**config.mk**
```make
export PLATFORM = asap7
export DESIGN_NAME = io_delay_tap_ctrl
export DESIGN_NICKNAME = d
export VERILOG_FILES = /design/src/rtl/io_delay_tap_ctrl.sv
export SDC_FILE = /design/constraint.sdc
export NUM_CORES = 1
export LEC_CHECK = 0
export ABC_AREA = 1
export BUFFER_PORTS_ARGS = -buffer_cell BUFx4_ASAP7_75t_R
export CAP_MARGIN = 25
export CORE_ASPECT_RATIO = 1.5
export CORE_UTILIZATION = 55
export CORNER = TC
export DETAILED_ROUTE_END_ITERATION = 8
export PLACE_DENSITY = 0.9
export SYNTH_ARGS = -nofsm -noshare
export SYNTH_HDL_FRONTEND = slang
export SYNTH_SLANG_ARGS = --single-unit
```
**constraint.sdc**
```tcl
# times in ps, capacitances in fF
create_clock -name clk -period 615 [get_ports clk]
set_input_delay 0 -clock clk [delete_from_list [all_inputs] [get_ports clk]]
set_output_delay 0 -clock clk [all_outputs]
set_load 1 [all_outputs]
```
**src/rtl/io_delay_tap_ctrl.sv**
```systemverilog
// IDELAY tap-load controller: writes CNTVALUEIN/LD on one of four channels,
// waits for the delay line to settle, then verifies CNTVALUEOUT and retries.
module io_delay_tap_ctrl #(
    parameter int SETTLE_CYC = 2,
    parameter int RETRY_MAX  = 3
) (
    input  logic       clk,
    input  logic       rst_n,
    input  logic       rdy,
    input  logic       req_valid,
    output logic       req_ready,
    input  logic [1:0] req_ch,
    input  logic [4:0] req_tap,
    output logic       done,
    output logic       resp_err,
    output logic       ldcnt_01,
    output logic       ldcnt_02,
    output logic       ldcnt_03,
    output logic       ldcnt_04,
    output logic [4:0] dicnt_01,
    output logic [4:0] dicnt_02,
    output logic [4:0] dicnt_03,
    output logic [4:0] dicnt_04,
    input  logic [4:0] docnt_01,
    input  logic [4:0] docnt_02,
    input  logic [4:0] docnt_03,
    input  logic [4:0] docnt_04,
    output logic       busy
);

    typedef enum logic [2:0] {
        WAIT_RDY,
        IDLE,
        LOAD,
        SETTLE,
        CHECK
    } state_e;

    localparam logic [3:0] SETTLE_LAST = 4'(SETTLE_CYC - 1);
    localparam logic [2:0] RETRY_LIM   = 3'(RETRY_MAX);

    state_e     state_q, state_d;
    logic       rdy_meta_q, rdy_s_q;
    logic [1:0] ch_q, ch_d;
    logic [4:0] tap_q, tap_d;
    logic [2:0] retry_q, retry_d;
    logic [3:0] settle_q, settle_d;
    logic [3:0] ldcnt_q, ldcnt_d;
    logic [4:0] dicnt_q [4];
    logic [4:0] dicnt_d [4];
    logic       done_q, done_d;
    logic       err_q, err_d;
    logic [4:0] docnt_arr [4];
    logic [4:0] docnt_sel;

    assign docnt_arr[0] = docnt_01;
    assign docnt_arr[1] = docnt_02;
    assign docnt_arr[2] = docnt_03;
    assign docnt_arr[3] = docnt_04;
    assign docnt_sel    = docnt_arr[ch_q];

    assign req_ready = (state_q == IDLE) && rdy_s_q;
    assign busy      = (state_q != IDLE);

    always_comb begin
        // NOTE: every signal written here gets a default first, so no path can infer a latch.
        state_d  = state_q;
        ch_d     = ch_q;
        tap_d    = tap_q;
        retry_d  = retry_q;
        settle_d = settle_q;
        ldcnt_d  = '0;
        dicnt_d  = dicnt_q;
        done_d   = 1'b0;
        err_d    = 1'b0;

        case (state_q)
            WAIT_RDY: begin
                if (rdy_s_q) state_d = IDLE;
            end
            IDLE: begin
                if (!rdy_s_q) begin
                    state_d = WAIT_RDY;
                end else if (req_valid) begin
                    ch_d             = req_ch;
                    tap_d            = req_tap;
                    retry_d          = '0;
                    dicnt_d[req_ch]  = req_tap;
                    ldcnt_d[req_ch]  = 1'b1;
                    state_d          = LOAD;
                end
            end
            LOAD: begin
                settle_d = '0;
                state_d  = SETTLE;
            end
            SETTLE: begin
                if (settle_q == SETTLE_LAST) state_d = CHECK;
                else                         settle_d = settle_q + 4'd1;
            end
            CHECK: begin
                if (docnt_sel == tap_q) begin
                    done_d  = 1'b1;
                    state_d = IDLE;
                end else if (retry_q < RETRY_LIM) begin
                    retry_d       = retry_q + 3'd1;
                    ldcnt_d[ch_q] = 1'b1;
                    state_d       = LOAD;
                end else begin
                    done_d  = 1'b1;
                    err_d   = 1'b1;
                    state_d = IDLE;
                end
            end
            default: state_d = WAIT_RDY;
        endcase

        // Losing the reference clock ready aborts the operation and overrides any CHECK verdict.
        if ((state_q inside {LOAD, SETTLE, CHECK}) && !rdy_s_q) begin
            state_d = WAIT_RDY;
            done_d  = 1'b1;
            err_d   = 1'b1;
            ldcnt_d = '0;
        end
    end

    // NOTE: sequential state uses non-blocking assignments so every flop samples pre-edge values.
    always_ff @(posedge clk or negedge rst_n) begin
        if (!rst_n) begin
            state_q    <= WAIT_RDY;
            rdy_meta_q <= 1'b0;
            rdy_s_q    <= 1'b0;
            ch_q       <= '0;
            tap_q      <= '0;
            retry_q    <= '0;
            settle_q   <= '0;
            ldcnt_q    <= '0;
            // NOTE: the tap registers drive the pads directly, so this small array is reset too.
            dicnt_q    <= '{default: '0};
            done_q     <= 1'b0;
            err_q      <= 1'b0;
        end else begin
            state_q    <= state_d;
            rdy_meta_q <= rdy;
            rdy_s_q    <= rdy_meta_q;
            ch_q       <= ch_d;
            tap_q      <= tap_d;
            retry_q    <= retry_d;
            settle_q   <= settle_d;
            ldcnt_q    <= ldcnt_d;
            dicnt_q    <= dicnt_d;
            done_q     <= done_d;
            err_q      <= err_d;
        end
    end

    assign done     = done_q;
    assign resp_err = err_q;
    assign ldcnt_01 = ldcnt_q[0];
    assign ldcnt_02 = ldcnt_q[1];
    assign ldcnt_03 = ldcnt_q[2];
    assign ldcnt_04 = ldcnt_q[3];
    assign dicnt_01 = dicnt_q[0];
    assign dicnt_02 = dicnt_q[1];
    assign dicnt_03 = dicnt_q[2];
    assign dicnt_04 = dicnt_q[3];

endmodule
```
======== Yosys cells after proc, flatten, opt, wreduce, memory -nomap -nowiden ========
Cells that the tools add are included.
cells by class
  add/sub/neg operators ................... 2
  reductions and logical operators ........ 14
  order comparisons ....................... 8
  muxes and demuxes ....................... 38
  equal/unequal tests ..................... 15
  bitwise logic cells ..................... 2
operator list
  cell                   count
  $mux W3                9
  $mux W4                6
  $bwmux W20             1
  $pmux W4 S2            2
  $mux W5                3
  $pmux W3 S5            1
  $bmux W5 S2            1
  $demux W5 S2           1
  $ne A2 B2 Y1 const B   5
  $mux W1                9
  $eq A3 B2 Y1 const B   2
  $ge A3 B3 Y1 const B   2
  $lt A2 B3 Y1 const B   2
  $not A2 Y3             2
  $pmux W3 S2            1
  $reduce_and A3 Y1      2
  $eq A5 B5 Y1           1
  $logic_and A1 B1 Y1    5
  $reduce_and A5 Y1      1
  $add A4 B1 Y4 const B  1
  $demux W1 S2           2
  $eq A4 B1 Y1 const B   1
  $ge A2 B1 Y1 const B   2
  $mux W2                2
  other kinds (14)       15
word-level totals
  register bits after elaboration ......... 45
  output and inout bits ................... 28
  input bits .............................. 31

======== Longest topological paths before layout ========
Gate-level depths: netlist of run 1.
  depth in word-level cells ............... 8
  gate-level depth with buffers ........... 13
  depth with buffers taken out ............ 12

======== Worst setup path after synthesis of run 1 ========
OpenSTA, ideal clock, no wires.
  path type ............................... reg-to-reg
  start ................................... reg ch_q[0]
  end ..................................... reg retry_q[0]
  arrival ................................. 278.8 ps
  cell stages (with the launch flop) ...... 14
  required time ........................... 590.2 ps
  library setup time ...................... 24.8 ps
  path buffers ............................ 2
  setup slack ............................. 311.3 ps
  clock period less this slack ............ 303.7 ps
  cell sequence ........................... DFFASRHQNx1 BUFx6f INVx4 BUFx12f NAND2x1 AOI21x1 NOR2x1 XOR2x2 INVx2 NAND2x2 INVx1 AOI21x1 AOI21x1 AOI21x1
between the ends
  longest elaborated chain between the ends .. 7
ends and longest elaborated chain
  element                                     line  RTL
  start, declared                             44    logic [1:0] ch_q, ch_d;
  start signal, assigned                      146   ch_q <= ch_d;
  $not A2 Y3 (implied by the code)            60    assign docnt_sel = docnt_arr[ch_q];
  $bmux W5 S2                                 60
  $mux W5 (implied by the code) (2 in a row)  60
  $eq A5 B5 Y1                                102   if (docnt_sel == tap_q) begin
  $ne A2 B2 Y1 (no source line)               n/a
  $reduce_and A5 Y1 (no source line)          n/a
  end signal, assigned                        148   retry_q <= retry_d;
  end, declared                               46    logic [2:0] retry_q, retry_d;
No other way between the ends. The select of a mux whose other input is x is not followed.
A chain may end at the register's enable or synchronous reset.

======== Worst setup path after layout of run 1 ========
Same ends and word-level chain as after synthesis.

==> reports/results.txt, run 1 <==
Logic pwr share -> 0.567
Max Fclk -> 2330 MHz
initial detailed-routing violation count -> 28
mean area per synthesized cell -> 0.1290 um^2
CTS root buffer -> BUFx2
Initial Util -> 0.5637
Die Width -> 8.961 um
setup total negative slack -> 0 ps
Vias/cell -> 5.795
Worst Setup End Kind -> flip-flop
Core Box Area -> 70.92 um^2
RSZ-0062 raised after global routing -> false
post-synthesis sequential area ratio -> 0.4267
Routed WL per cell -> 1.534 um
WP data required -> 651 ps
post-synth cell types -> 30
Max-Slew Margin vs Limit -> 0.3707
#FFs+latches synth -> 45
first-pass GRT wire length -> 1330 um
I/O Buffers -> 58
max-slew violation count -> 0
Area Growth Syn to Fin -> 28.99%
gr ovfl total -> 0
die area -> 111.5 um^2
Via Count -> 2,973
maximum vdd drop -> 1926 uV
Max FO, Critical Path -> 18
Die Ht -> 12.44 um
CTS H-tree lvls -> 2
Net Sw Frac -> 0.4149
Final #Nets -> 468
filler instances -> 365
DP Wirelength -> 584.9 um
CTS tree -> done
largest net degree at the start of global routing -> 46
Finish-stage setup viols -> 0
Initial DRT Pass Iterations -> 3
Synth Instances -> 310
Post-Synthesis Cell Area -> 39.98 um^2
Power Density -> 8390 nW/um^2
Final Hold Vio Count -> 0
Setup Skew -> 5.306 ps
Clock Power Share -> 0.096
clock slew at reported path FFs -> 40 ps
vias in the first global route -> 2,891
post-CTS resize count -> 0
Yosys warning total -> 1
Most used DFF post-synth -> DFFASRHQNx1
Synth area leaders -> DFFASRHQNx1 43%, INVx1 6.8%, NAND2x1 6.8%, NOR2x1 6.6%, AO21x1 6.1%
largest area contributor in the netlist -> DFFASRHQNx1
critical path launch point type -> flip-flop
top cell type's share of synthesized area -> 0.4267
n_diodes -> 0
Routed Antenna Nets -> 0
worst hold path type -> input port to flip-flop
I/O Pins -> 59
Finished Core Util -> 0.7272
fin crit period -> 429.2 ps
Internal Power -> 253.1 uW
Leakage -> 0.03640 uW
GRT Overall Usage -> 0.09371
commonest cells in the netlist -> 62 x INVx1, 45 x DFFASRHQNx1, 31 x NAND2x1
CP arrival -> 465 ps
CTS sink count -> 45
Setup CP Type -> flip-flop to flip-flop
count leader, synth -> INVx1
DRC Markers -> 0
Placer Congestion -> 0.5511
CTS Buf Count -> 5
max-cap check violation count -> 0
Sequential Power Share -> 0.337
share of cells above drive strength 1 -> 0.2883
Max Buffers Root-to-Sink -> 2
worst skew pair latency -> 56 ps
Switch Pwr -> 179.5 uW
DRT Wirelength -> 787 um
Post-CTS Hold Buffers -> 27
Worst-Margin Slew -> 201.4 ps
postcts setup bufs -> 0
FFs w/ async S/R, synth -> 1.000
status -> finished, final reports clean
fin crit share -> 0.6979
Std-Cell Rows -> 38
[path summary, 6_finish.rpt]
path	startpoint	to	slack, ps	depth (start not counted)
max in group asynchronous	rst_n	ldcnt_q[2]	557	3
hold / removal	req_ch[0]	dicnt_03[4]	3	5
setup / recovery	ch_q[0]	retry_q[0]	186	12
setup reg to reg	ch_q[0]	retry_q[0]	186	12
hold reg to reg	rdy_meta_q	rdy_s_q	47	1
min in group asynchronous	rst_n	dicnt_04[4]	17	3
[metal layers]
layer / vias up / routed length, um / GRT usage
M1: 1171 / - / -
M2: 1599 / 256 / 0.1920
M3: 171 / 420 / 0.2032
M4: 32 / 82 / 0.03028
M5: 0 / 28 / 0.03123
M6: 0 / 0 / 0
M7: - / 0 / 0
[worst max-delay path: stages, from the launching register on]
cell         delay [ps]
DFFASRHQNx1         143
INVx4                47
NOR2x1               30
NAND2x1              16
NAND2x1              18
INVx1                15
NAND3x1              16
NAND2x1              21
NAND2x2              20
INVx1                12
AOI21x1              30
AOI21x1              19
AOI21x1              18
[logic make-up after synthesis]
kind of cell,after synthesis,share of synthesized area
flops,45,0.4267
simple gates,111,0.2629
buf+inv,77,0.1050
xor+xnor,5,0.02006
compound gates,71,0.1842
other cells,1,0.001094
[layout make-up]
type	count	area, um^2	share of cell area
Inverter	68	3.149	0.06107
Sequential cell	45	17.06	0.3308
Tie cell	45	1.968	0.03817
Multi-Input combinational cell	187	18.68	0.3622
Tap cell	76	2.216	0.04297
Clock buffer	7	0.6124	0.01187
Timing Repair Buffer	85	7.888	0.1530
[stage by stage]
step	area [um^2]	power [uW]	std cells	hold WS, ps	setup WS [ps]
floorplan	41.90	332.8	354	-21.16	311.3
global placement	48.99	381.9	479	12.49	209.3
detailed placement	48.99	385.9	479	12.54	197.8
CTS	51.57	433.5	513	0.7664	190.5
global route	51.57	450.0	513	1.855	170.2
finish	51.57	432.7	513	3.331	185.8
[state kept, by name (all words and copies together), names as in the netlist]
| register | count |
|---|---|
| dicnt_01 | 5 |
| dicnt_02 | 5 |
| dicnt_03 | 5 |
| dicnt_04 | 5 |
| tap_q | 5 |
| ldcnt_q | 4 |
| settle_q | 4 |
| retry_q | 3 |
| state_q | 3 |
| ch_q | 2 |
| done | 1 |
| rdy_meta_q | 1 |
| rdy_s_q | 1 |
| resp_err | 1 |
[power groups by stage]
| stage | Combinational, uW | Clock (uW) | Sequential, uW |
|---|---|---|---|
| after floorplan | 197 | 0 | 136 |
| after global placement | 234 | 0 | 147 |
| after detailed placement | 237 | 0 | 149 |
| after CTS | 246 | 42.1 | 146 |
| after global routing | 258 | 44.3 | 148 |
| final | 245 | 41.6 | 146 |
[layout by cell type, fill, tap and decap left out]
cell type / n
NAND3x1: 8
AO32x1: 1
DFFASRHQNx1: 45
BUFx4: 58
NOR2x1: 30
AO21x2: 3
INVx1: 62
AOI21x1: 19
NAND2x2: 1
NAND2x1: 31
AO21x1: 28
BUFx8: 1
XOR2x2: 5
OAI21x1: 14
OA21x2: 5
INVx3: 1
AND3x1: 20
AND2x2: 10
TIEHIx1: 45
AND2x4: 1
BUFx2: 33
NOR2x2: 1
OR4x2: 1
INVx2: 3
OR3x2: 1
AO22x1: 1
OR3x1: 7
INVx5: 1
INVx4: 1
Note: power is estimated with default switching activity, not from simulation.
==> run 2: changes to the inputs <==
- CORE_UTILIZATION: 55 -> 51
- PLACE_DENSITY: 0.9 -> 0.88
- clock period: 615 -> 360 ps (I/O delays scaled with it)
==> run 2 against run 1 <==
Net effect:
- sequential power increased by 62%
- highest routed layer unchanged
- clock skew decreased by 0.19 ps
- maximum frequency increased by 25%
- cell count increased by 1.2%
- wire length increased by 1.1%
- hold slack improved by 1.4 ps
- largest power group unchanged
==> reports/results.txt, run 2 (same netlist as run 1, synthesis figures left out) <==
clock slew at reported path FFs -> 38 ps (was 40 ps)
final setup margin -> 17.41 ps (was 185.8 ps)
WP data required -> 399 ps (was 651 ps)
r2r setup slk -> 17 ps (was 186 ps)
reg-to-reg startpoint -> ch_q[0] (unchanged)
Setup CP Type -> flip-flop to flip-flop (unchanged)
Worst R2R End -> retry_q[1] (was retry_q[0])
Crit path max-delay family -> simple AND/OR/NAND/NOR gates (was flip-flops)
CP endpoint -> retry_q[1] (was retry_q[0])
Placer Congestion -> 0.5474 (was 0.5511)
worst skew pair latency -> 55 ps (was 56 ps)
filler instances -> 391 (was 365)
Worst-Margin Slew -> 197.3 ps (was 201.4 ps)
GRT Overall Usage -> 0.08724 (was 0.09371)
Worst Setup End Kind -> flip-flop (unchanged)
crit path buf inv count -> 2 (was 3)
Area Growth Syn to Fin -> 30.02% (was 28.99%)
M2 Use GR -> 0.1686 (was 0.1920)
Tot Pwr -> 744.6 uW (was 432.7 uW)
fin crit share -> 0.9516 (was 0.6979)
Finish-stage setup viols -> 0 (unchanged)
Final Cell Area -> 51.98 um^2 (was 51.57 um^2)
M4 usage -> 0.02859 (was 0.03028)
share of cells above drive strength 1 -> 0.2948 (was 0.2883)
Slowest cell on crit path -> DFFASRHQNx1 (unchanged)
storage element area -> 17.06 um^2 (unchanged)
DRC Markers -> 0 (unchanged)
Max-Slew Margin vs Limit -> 0.3833 (was 0.3707)
most frequent CP cell -> NAND2x1
Initial Util -> 0.5286 (was 0.5637)
Final #Nets -> 472 (was 468)
Via Count -> 2,983 (was 2,973)
CTS root buffer -> BUFx2 (unchanged)
Die Ht -> 12.84 um (was 12.44 um)
Vias/cell -> 5.748 (was 5.795)
I/O Pins -> 59 (unchanged)
most frequent cells in the layout -> 62 x INVx1, 58 x BUFx4, 45 x DFFASRHQNx1, 45 x TIEHIx1, 33 x BUFx2 (unchanged)
critical path launch point type -> flip-flop (unchanged)
setup total negative slack -> 0 ps (unchanged)
Core Box Area -> 75.63 um^2 (was 70.92 um^2)
Top Usage Layer GRT -> M3 (unchanged)
Leakage -> 0.03694 uW (was 0.03640 uW)
Routed Antenna Nets -> 0 (unchanged)
crit-path max cell delay -> 82 ps (was 143 ps)
Max Fclk -> 2919 MHz (was 2330 MHz)
cells on worst reg2reg path -> 12 (unchanged)
CTS Buf Count -> 5 (unchanged)
DP Worst Slack -> 21.43 ps (was 197.8 ps)
Setup Skew -> 5.116 ps (was 5.306 ps)
commonest non-fill, non-tap cell in the layout -> INVx1 (unchanged)
Final Hold Vio Count -> 0 (unchanged)
n_diodes -> 0 (unchanged)
post-CTS resize count -> 0 (unchanged)
die area -> 118.5 um^2 (was 111.5 um^2)
Initial DRT Pass Iterations -> 3 (unchanged)
DRT Wirelength -> 796 um (was 787 um)
Die Width -> 9.229 um (was 8.961 um)
status -> finished, final reports clean (unchanged)
Critical path origin -> ch_q[0] (unchanged)
area taken by multi-input logic gates -> 18.68 um^2 (unchanged)
Max FO, Critical Path -> 12 (was 18)
max-slew violation count -> 0 (unchanged)
Routed WL per cell -> 1.534 um (about the same)
I/O Buffers -> 58 (unchanged)
gr ovfl total -> 0 (unchanged)
largest net degree at the start of global routing -> 46 (unchanged)
RSZ-0062 raised after global routing -> false (unchanged)
max-cap check violation count -> 0 (unchanged)
Std-Cell Rows -> 39 (was 38)
CTS H-tree lvls -> 2 (unchanged)
CTS sink count -> 45 (unchanged)
Power Density -> 14,320 nW/um^2 (was 8390 nW/um^2)
Crit path depth -> 12 (unchanged)
CP arrival -> 381 ps (was 465 ps)
vias in the first global route -> 3,010 (was 2,891)
maximum vdd drop -> 3600 uV (was 1926 uV)
initial detailed-routing violation count -> 50 (was 28)
DP Wirelength -> 606.2 um (was 584.9 um)
fin crit period -> 342.6 ps (was 429.2 ps)
worst hold path type -> input port to flip-flop (unchanged)
placed instance area -> 49.40 um^2 (was 48.99 um^2)
Max Buffers Root-to-Sink -> 2 (unchanged)
cells along the critical path -> BUFx3 > NOR2x1 > NAND2x1 > NAND2x1 > INVx1 > NAND3x1 > NAND2x1 > NAND2x2 > OAI21x1 > AOI21x1 > NAND2x1 > NAND2x1 (was INVx4 > NOR2x1 > NAND2x1 > NAND2x1 > INVx1 > NAND3x1 > NAND2x1 > NAND2x2 > INVx1 > AOI21x1 > AOI21x1 > AOI21x1)
first-pass GRT wire length -> 1355 um (was 1330 um)
CTS tree -> done (unchanged)
M3 Use GR -> 0.1980 (was 0.2032)
run 2: report_power, final:
group	switching, uW	internal, uW
clock	44.2	26.2
sequential	33.8	202
combinational	230	208
total	308	436
run 2: what timing repair did:
action,4_1_cts,5_1_grt
endpoints found under the hold margin,74,0
setup buffers,0,0
setup endpoints to repair,0,0
hold buffers,27,0
run 2: worst min path at each step:
stage | from | end | slack [ps] | depth (start not counted)
after floorplan | rst_n | ch_q[0] | -21 | 0
after global placement | rdy | rdy_meta_q | 13 | 1
after detailed placement | rdy | rdy_meta_q | 13 | 1
after CTS | req_ch[1] | dicnt_04[4] | 2 | 4
after global routing | req_valid | tap_q[4] | 0.3 | 4
final | req_valid | tap_q[4] | 5 | 4
run 2: through the flow:
stage,util,hold slack [ps],std cells
2_1_floorplan,-,-21.16,354
3_3_place_gp,0.6532,12.53,485
3_5_place_dp,0.6532,12.77,485
4_1_cts,0.6873,2.295,519
5_1_grt,0.6873,0.3145,519
6_report,0.6873,4.760,519
run 2: layer usage:
layer / vias up / wire (um)
M1: 1179 / -
M2: 1634 / 260
M3: 139 / 440
M4: 31 / 68
M5: 0 / 26
M6: 0 / 0
M7: - / 0
run 2: worst register-to-register path: stages, from the launching register on:
cell	delay, ps
DFFASRHQNx1	82
BUFx3	42
NOR2x1	25
NAND2x1	14
NAND2x1	19
INVx1	15
NAND3x1	15
NAND2x1	21
NAND2x2	20
OAI21x1	18
AOI21x1	27
NAND2x1	16
NAND2x1	14
run 2: layout make-up:
type / count / area share
Clock buffer: 7 / 0.01178
Inverter: 68 / 0.06059
Multi-Input combinational cell: 187 / 0.3593
Sequential cell: 45 / 0.3282
Tap cell: 78 / 0.04376
Tie cell: 45 / 0.03787
Timing Repair Buffer: 89 / 0.1585
==> run 3: changes to the inputs <==
- CTS_BUF_LIST: unset -> BUFx8_ASAP7_75t_R BUFx16f_ASAP7_75t_R
==> run 3 against run 2 <==
Net effect:
- maximum frequency grew 1.5%
- largest power group unchanged
- global-route usage shrank 0.18 points
- count of clock-buffer cells in the layout shrank 1
==> reports/results.txt, run 3 (same netlist as run 1, synthesis figures left out) <==
CTS sink count -> 45 (unchanged)
filler instances -> 388 (was 391)
Hold Path Origin -> req_ch[0] (was req_valid)
Core Box Area -> 75.63 um^2 (unchanged)
Initial DRT Pass Iterations -> 2 (was 3)
Via Count -> 3,007 (was 2,983)
Slowest cell on crit path -> DFFASRHQNx1 (unchanged)
most frequent CP cell -> NAND2x1 (unchanged)
Std-Cell Rows -> 39 (unchanged)
M4 Wirelength -> 72 um (was 68 um)
M3 wire len -> 424 um (was 440 um)
DP Worst Slack -> 21.43 ps (unchanged)
share of cells above drive strength 1 -> 0.2744 (was 0.2948)
clock slew at reported path FFs -> 16 ps (was 38 ps)
Max Buffers Root-to-Sink -> 2 (unchanged)
initial detailed-routing violation count -> 53 (was 50)
M2 WL -> 253 um (was 260 um)
Routed Antenna Nets -> 0 (unchanged)
hold slack -> 1.542 ps (was 4.760 ps)
Critical path origin -> ch_q[0] (unchanged)
DRC Markers -> 0 (unchanged)
max-cap check violation count -> 0 (unchanged)
cells along the critical path -> BUFx3 > NOR2x1 > NAND2x1 > NAND2x1 > INVx1 > NAND3x1 > NAND2x1 > NAND2x2 > OAI21x1 > AOI21x1 > NAND2x1 > NAND2x1 (unchanged)
fin crit period -> 337.6 ps (was 342.6 ps)
Worst-Margin Slew -> 201.3 ps (was 197.3 ps)
reg-to-reg startpoint -> ch_q[0] (unchanged)
Leakage -> 0.03699 uW (was 0.03694 uW)
die area -> 118.5 um^2 (unchanged)
Final #Nets -> 461 (was 472)
Worst Setup End Kind -> flip-flop (unchanged)
Die Ht -> 12.84 um (unchanged)
I/O Pins -> 59 (unchanged)
CTS root buffer -> BUFx8 (was BUFx2)
gr ovfl total -> 0 (unchanged)
Final Hold Vio Count -> 0 (unchanged)
Finish-stage setup viols -> 0 (unchanged)
final setup margin -> 22.41 ps (was 17.41 ps)
Power Density -> 14,910 nW/um^2 (was 14,320 nW/um^2)
Placer Congestion -> 0.5474 (unchanged)
most frequent cells in the layout -> 63 x INVx1, 58 x BUFx4, 45 x DFFASRHQNx1, 45 x TIEHIx1, 31 x NAND2x1 (was 62 x INVx1, 58 x BUFx4, 45 x DFFASRHQNx1, 45 x TIEHIx1, 33 x BUFx2)
CP arrival -> 368 ps (was 381 ps)
maximum vdd drop -> 4237 uV (was 3600 uV)
commonest non-fill, non-tap cell in the layout -> INVx1 (unchanged)
max-slew violation count -> 0 (unchanged)
I/O Buffers -> 58 (unchanged)
Setup CP Type -> flip-flop to flip-flop (unchanged)
worst hold path type -> input port to flip-flop (unchanged)
Finished Core Util -> 0.6831 (was 0.6873)
Vias/cell -> 5.919 (was 5.748)
critical path launch point type -> flip-flop (unchanged)
n_diodes -> 0 (unchanged)
GRT Overall Usage -> 0.08543 (was 0.08724)
DP Wirelength -> 606.2 um (unchanged)
DRT Wirelength -> 779 um (was 796 um)
post-CTS resize count -> 0 (unchanged)
fin crit share -> 0.9377 (was 0.9516)
first-pass GRT wire length -> 1318 um (was 1355 um)
WP data required -> 391 ps (was 399 ps)
RSZ-0062 raised after global routing -> false (unchanged)
largest net degree at the start of global routing -> 46 (unchanged)
Initial Util -> 0.5286 (unchanged)
Max FO, Critical Path -> 12 (unchanged)
storage element area -> 17.06 um^2 (unchanged)
Setup Skew -> 2.553 ps (was 5.116 ps)
Max Fclk -> 2962 MHz (was 2919 MHz)
area taken by multi-input logic gates -> 18.68 um^2 (unchanged)
status -> finished, final reports clean (unchanged)
Area Growth Syn to Fin -> 29.21% (was 30.02%)
CTS Buf Count -> 5 (unchanged)
worst skew pair latency -> 48 ps (was 55 ps)
crit-path max cell delay -> 75 ps (was 82 ps)
CTS H-tree lvls -> 2 (unchanged)
CTS tree -> done (unchanged)
Routed WL per cell -> 1.533 um (was 1.534 um)
Max-Slew Margin vs Limit -> 0.3710 (was 0.3833)
Die Width -> 9.229 um (unchanged)
vias in the first global route -> 2,949 (was 3,010)
setup total negative slack -> 0 ps (unchanged)
-- run 3: layout make-up --
| class | count | area share |
|---|---|---|
| clock buffers | 6 | 0.02032 |
| multi-input cells | 187 | 0.3616 |
| repair buffers | 78 | 0.1439 |
| clock inverters | 1 | 0.0008467 |
| well taps | 78 | 0.04403 |
| inverters | 68 | 0.06097 |
| tie cells | 45 | 0.03810 |
| flip-flops and latches | 45 | 0.3302 |
-- run 3: per-layer routing --
layer / GRT usage / vias to the layer above / share of wire
M4: 0.02961 / 30 / 0.092
M1: - / 1157 / -
M3: 0.1911 / 180 / 0.54
M5: 0.03059 / 0 / 0.037
M7: 0 / - / 0
M2: 0.1642 / 1640 / 0.32
M6: 0 / 0 / 0
-- run 3: worst max-delay path, delay by kind of cell (launching register included) --
family	cells	cell delay, ps
AND/OR/NAND/NOR	8	141
flip-flops	1	75
buffers and inverters	2	56
AO/OA/AOI/OAI	2	45
-- run 3: stage by stage --
step / power [uW] / cells / cell area, um^2
after detailed placement: 665.9 / 485 / 49.40
after global routing: 798.1 / 508 / 51.66
after CTS: 772.3 / 508 / 51.66
after floorplan: 568.6 / 354 / 41.90
after global placement: 658.6 / 485 / 49.40
final: 770.2 / 508 / 51.66
-- run 3: report_power, final --
part	total, uW	switching, uW	internal (uW)
combinational	430	228	202
clock	103	46.0	57.2
sequential	237	33.6	204
-- run 3: final timing paths --
| check | to | slack, ps | cells after the start |
|---|---|---|---|
| max in group asynchronous | settle_q[1] | 294 | 3 |
| min in group asynchronous | dicnt_01[0] | 20 | 3 |
| hold / removal | dicnt_03[4] | 2 | 4 |
| setup / recovery | retry_q[1] | 22 | 12 |
| setup reg to reg | retry_q[1] | 22 | 12 |
| hold reg to reg | rdy_s_q | 48 | 1 |
-- run 3: repair_timing --
| action | in CTS | in global routing |
|---|---|---|
| setup buffers | 0 | 0 |
| endpoints found under the hold margin | 59 | 0 |
| hold buffers | 16 | 0 |
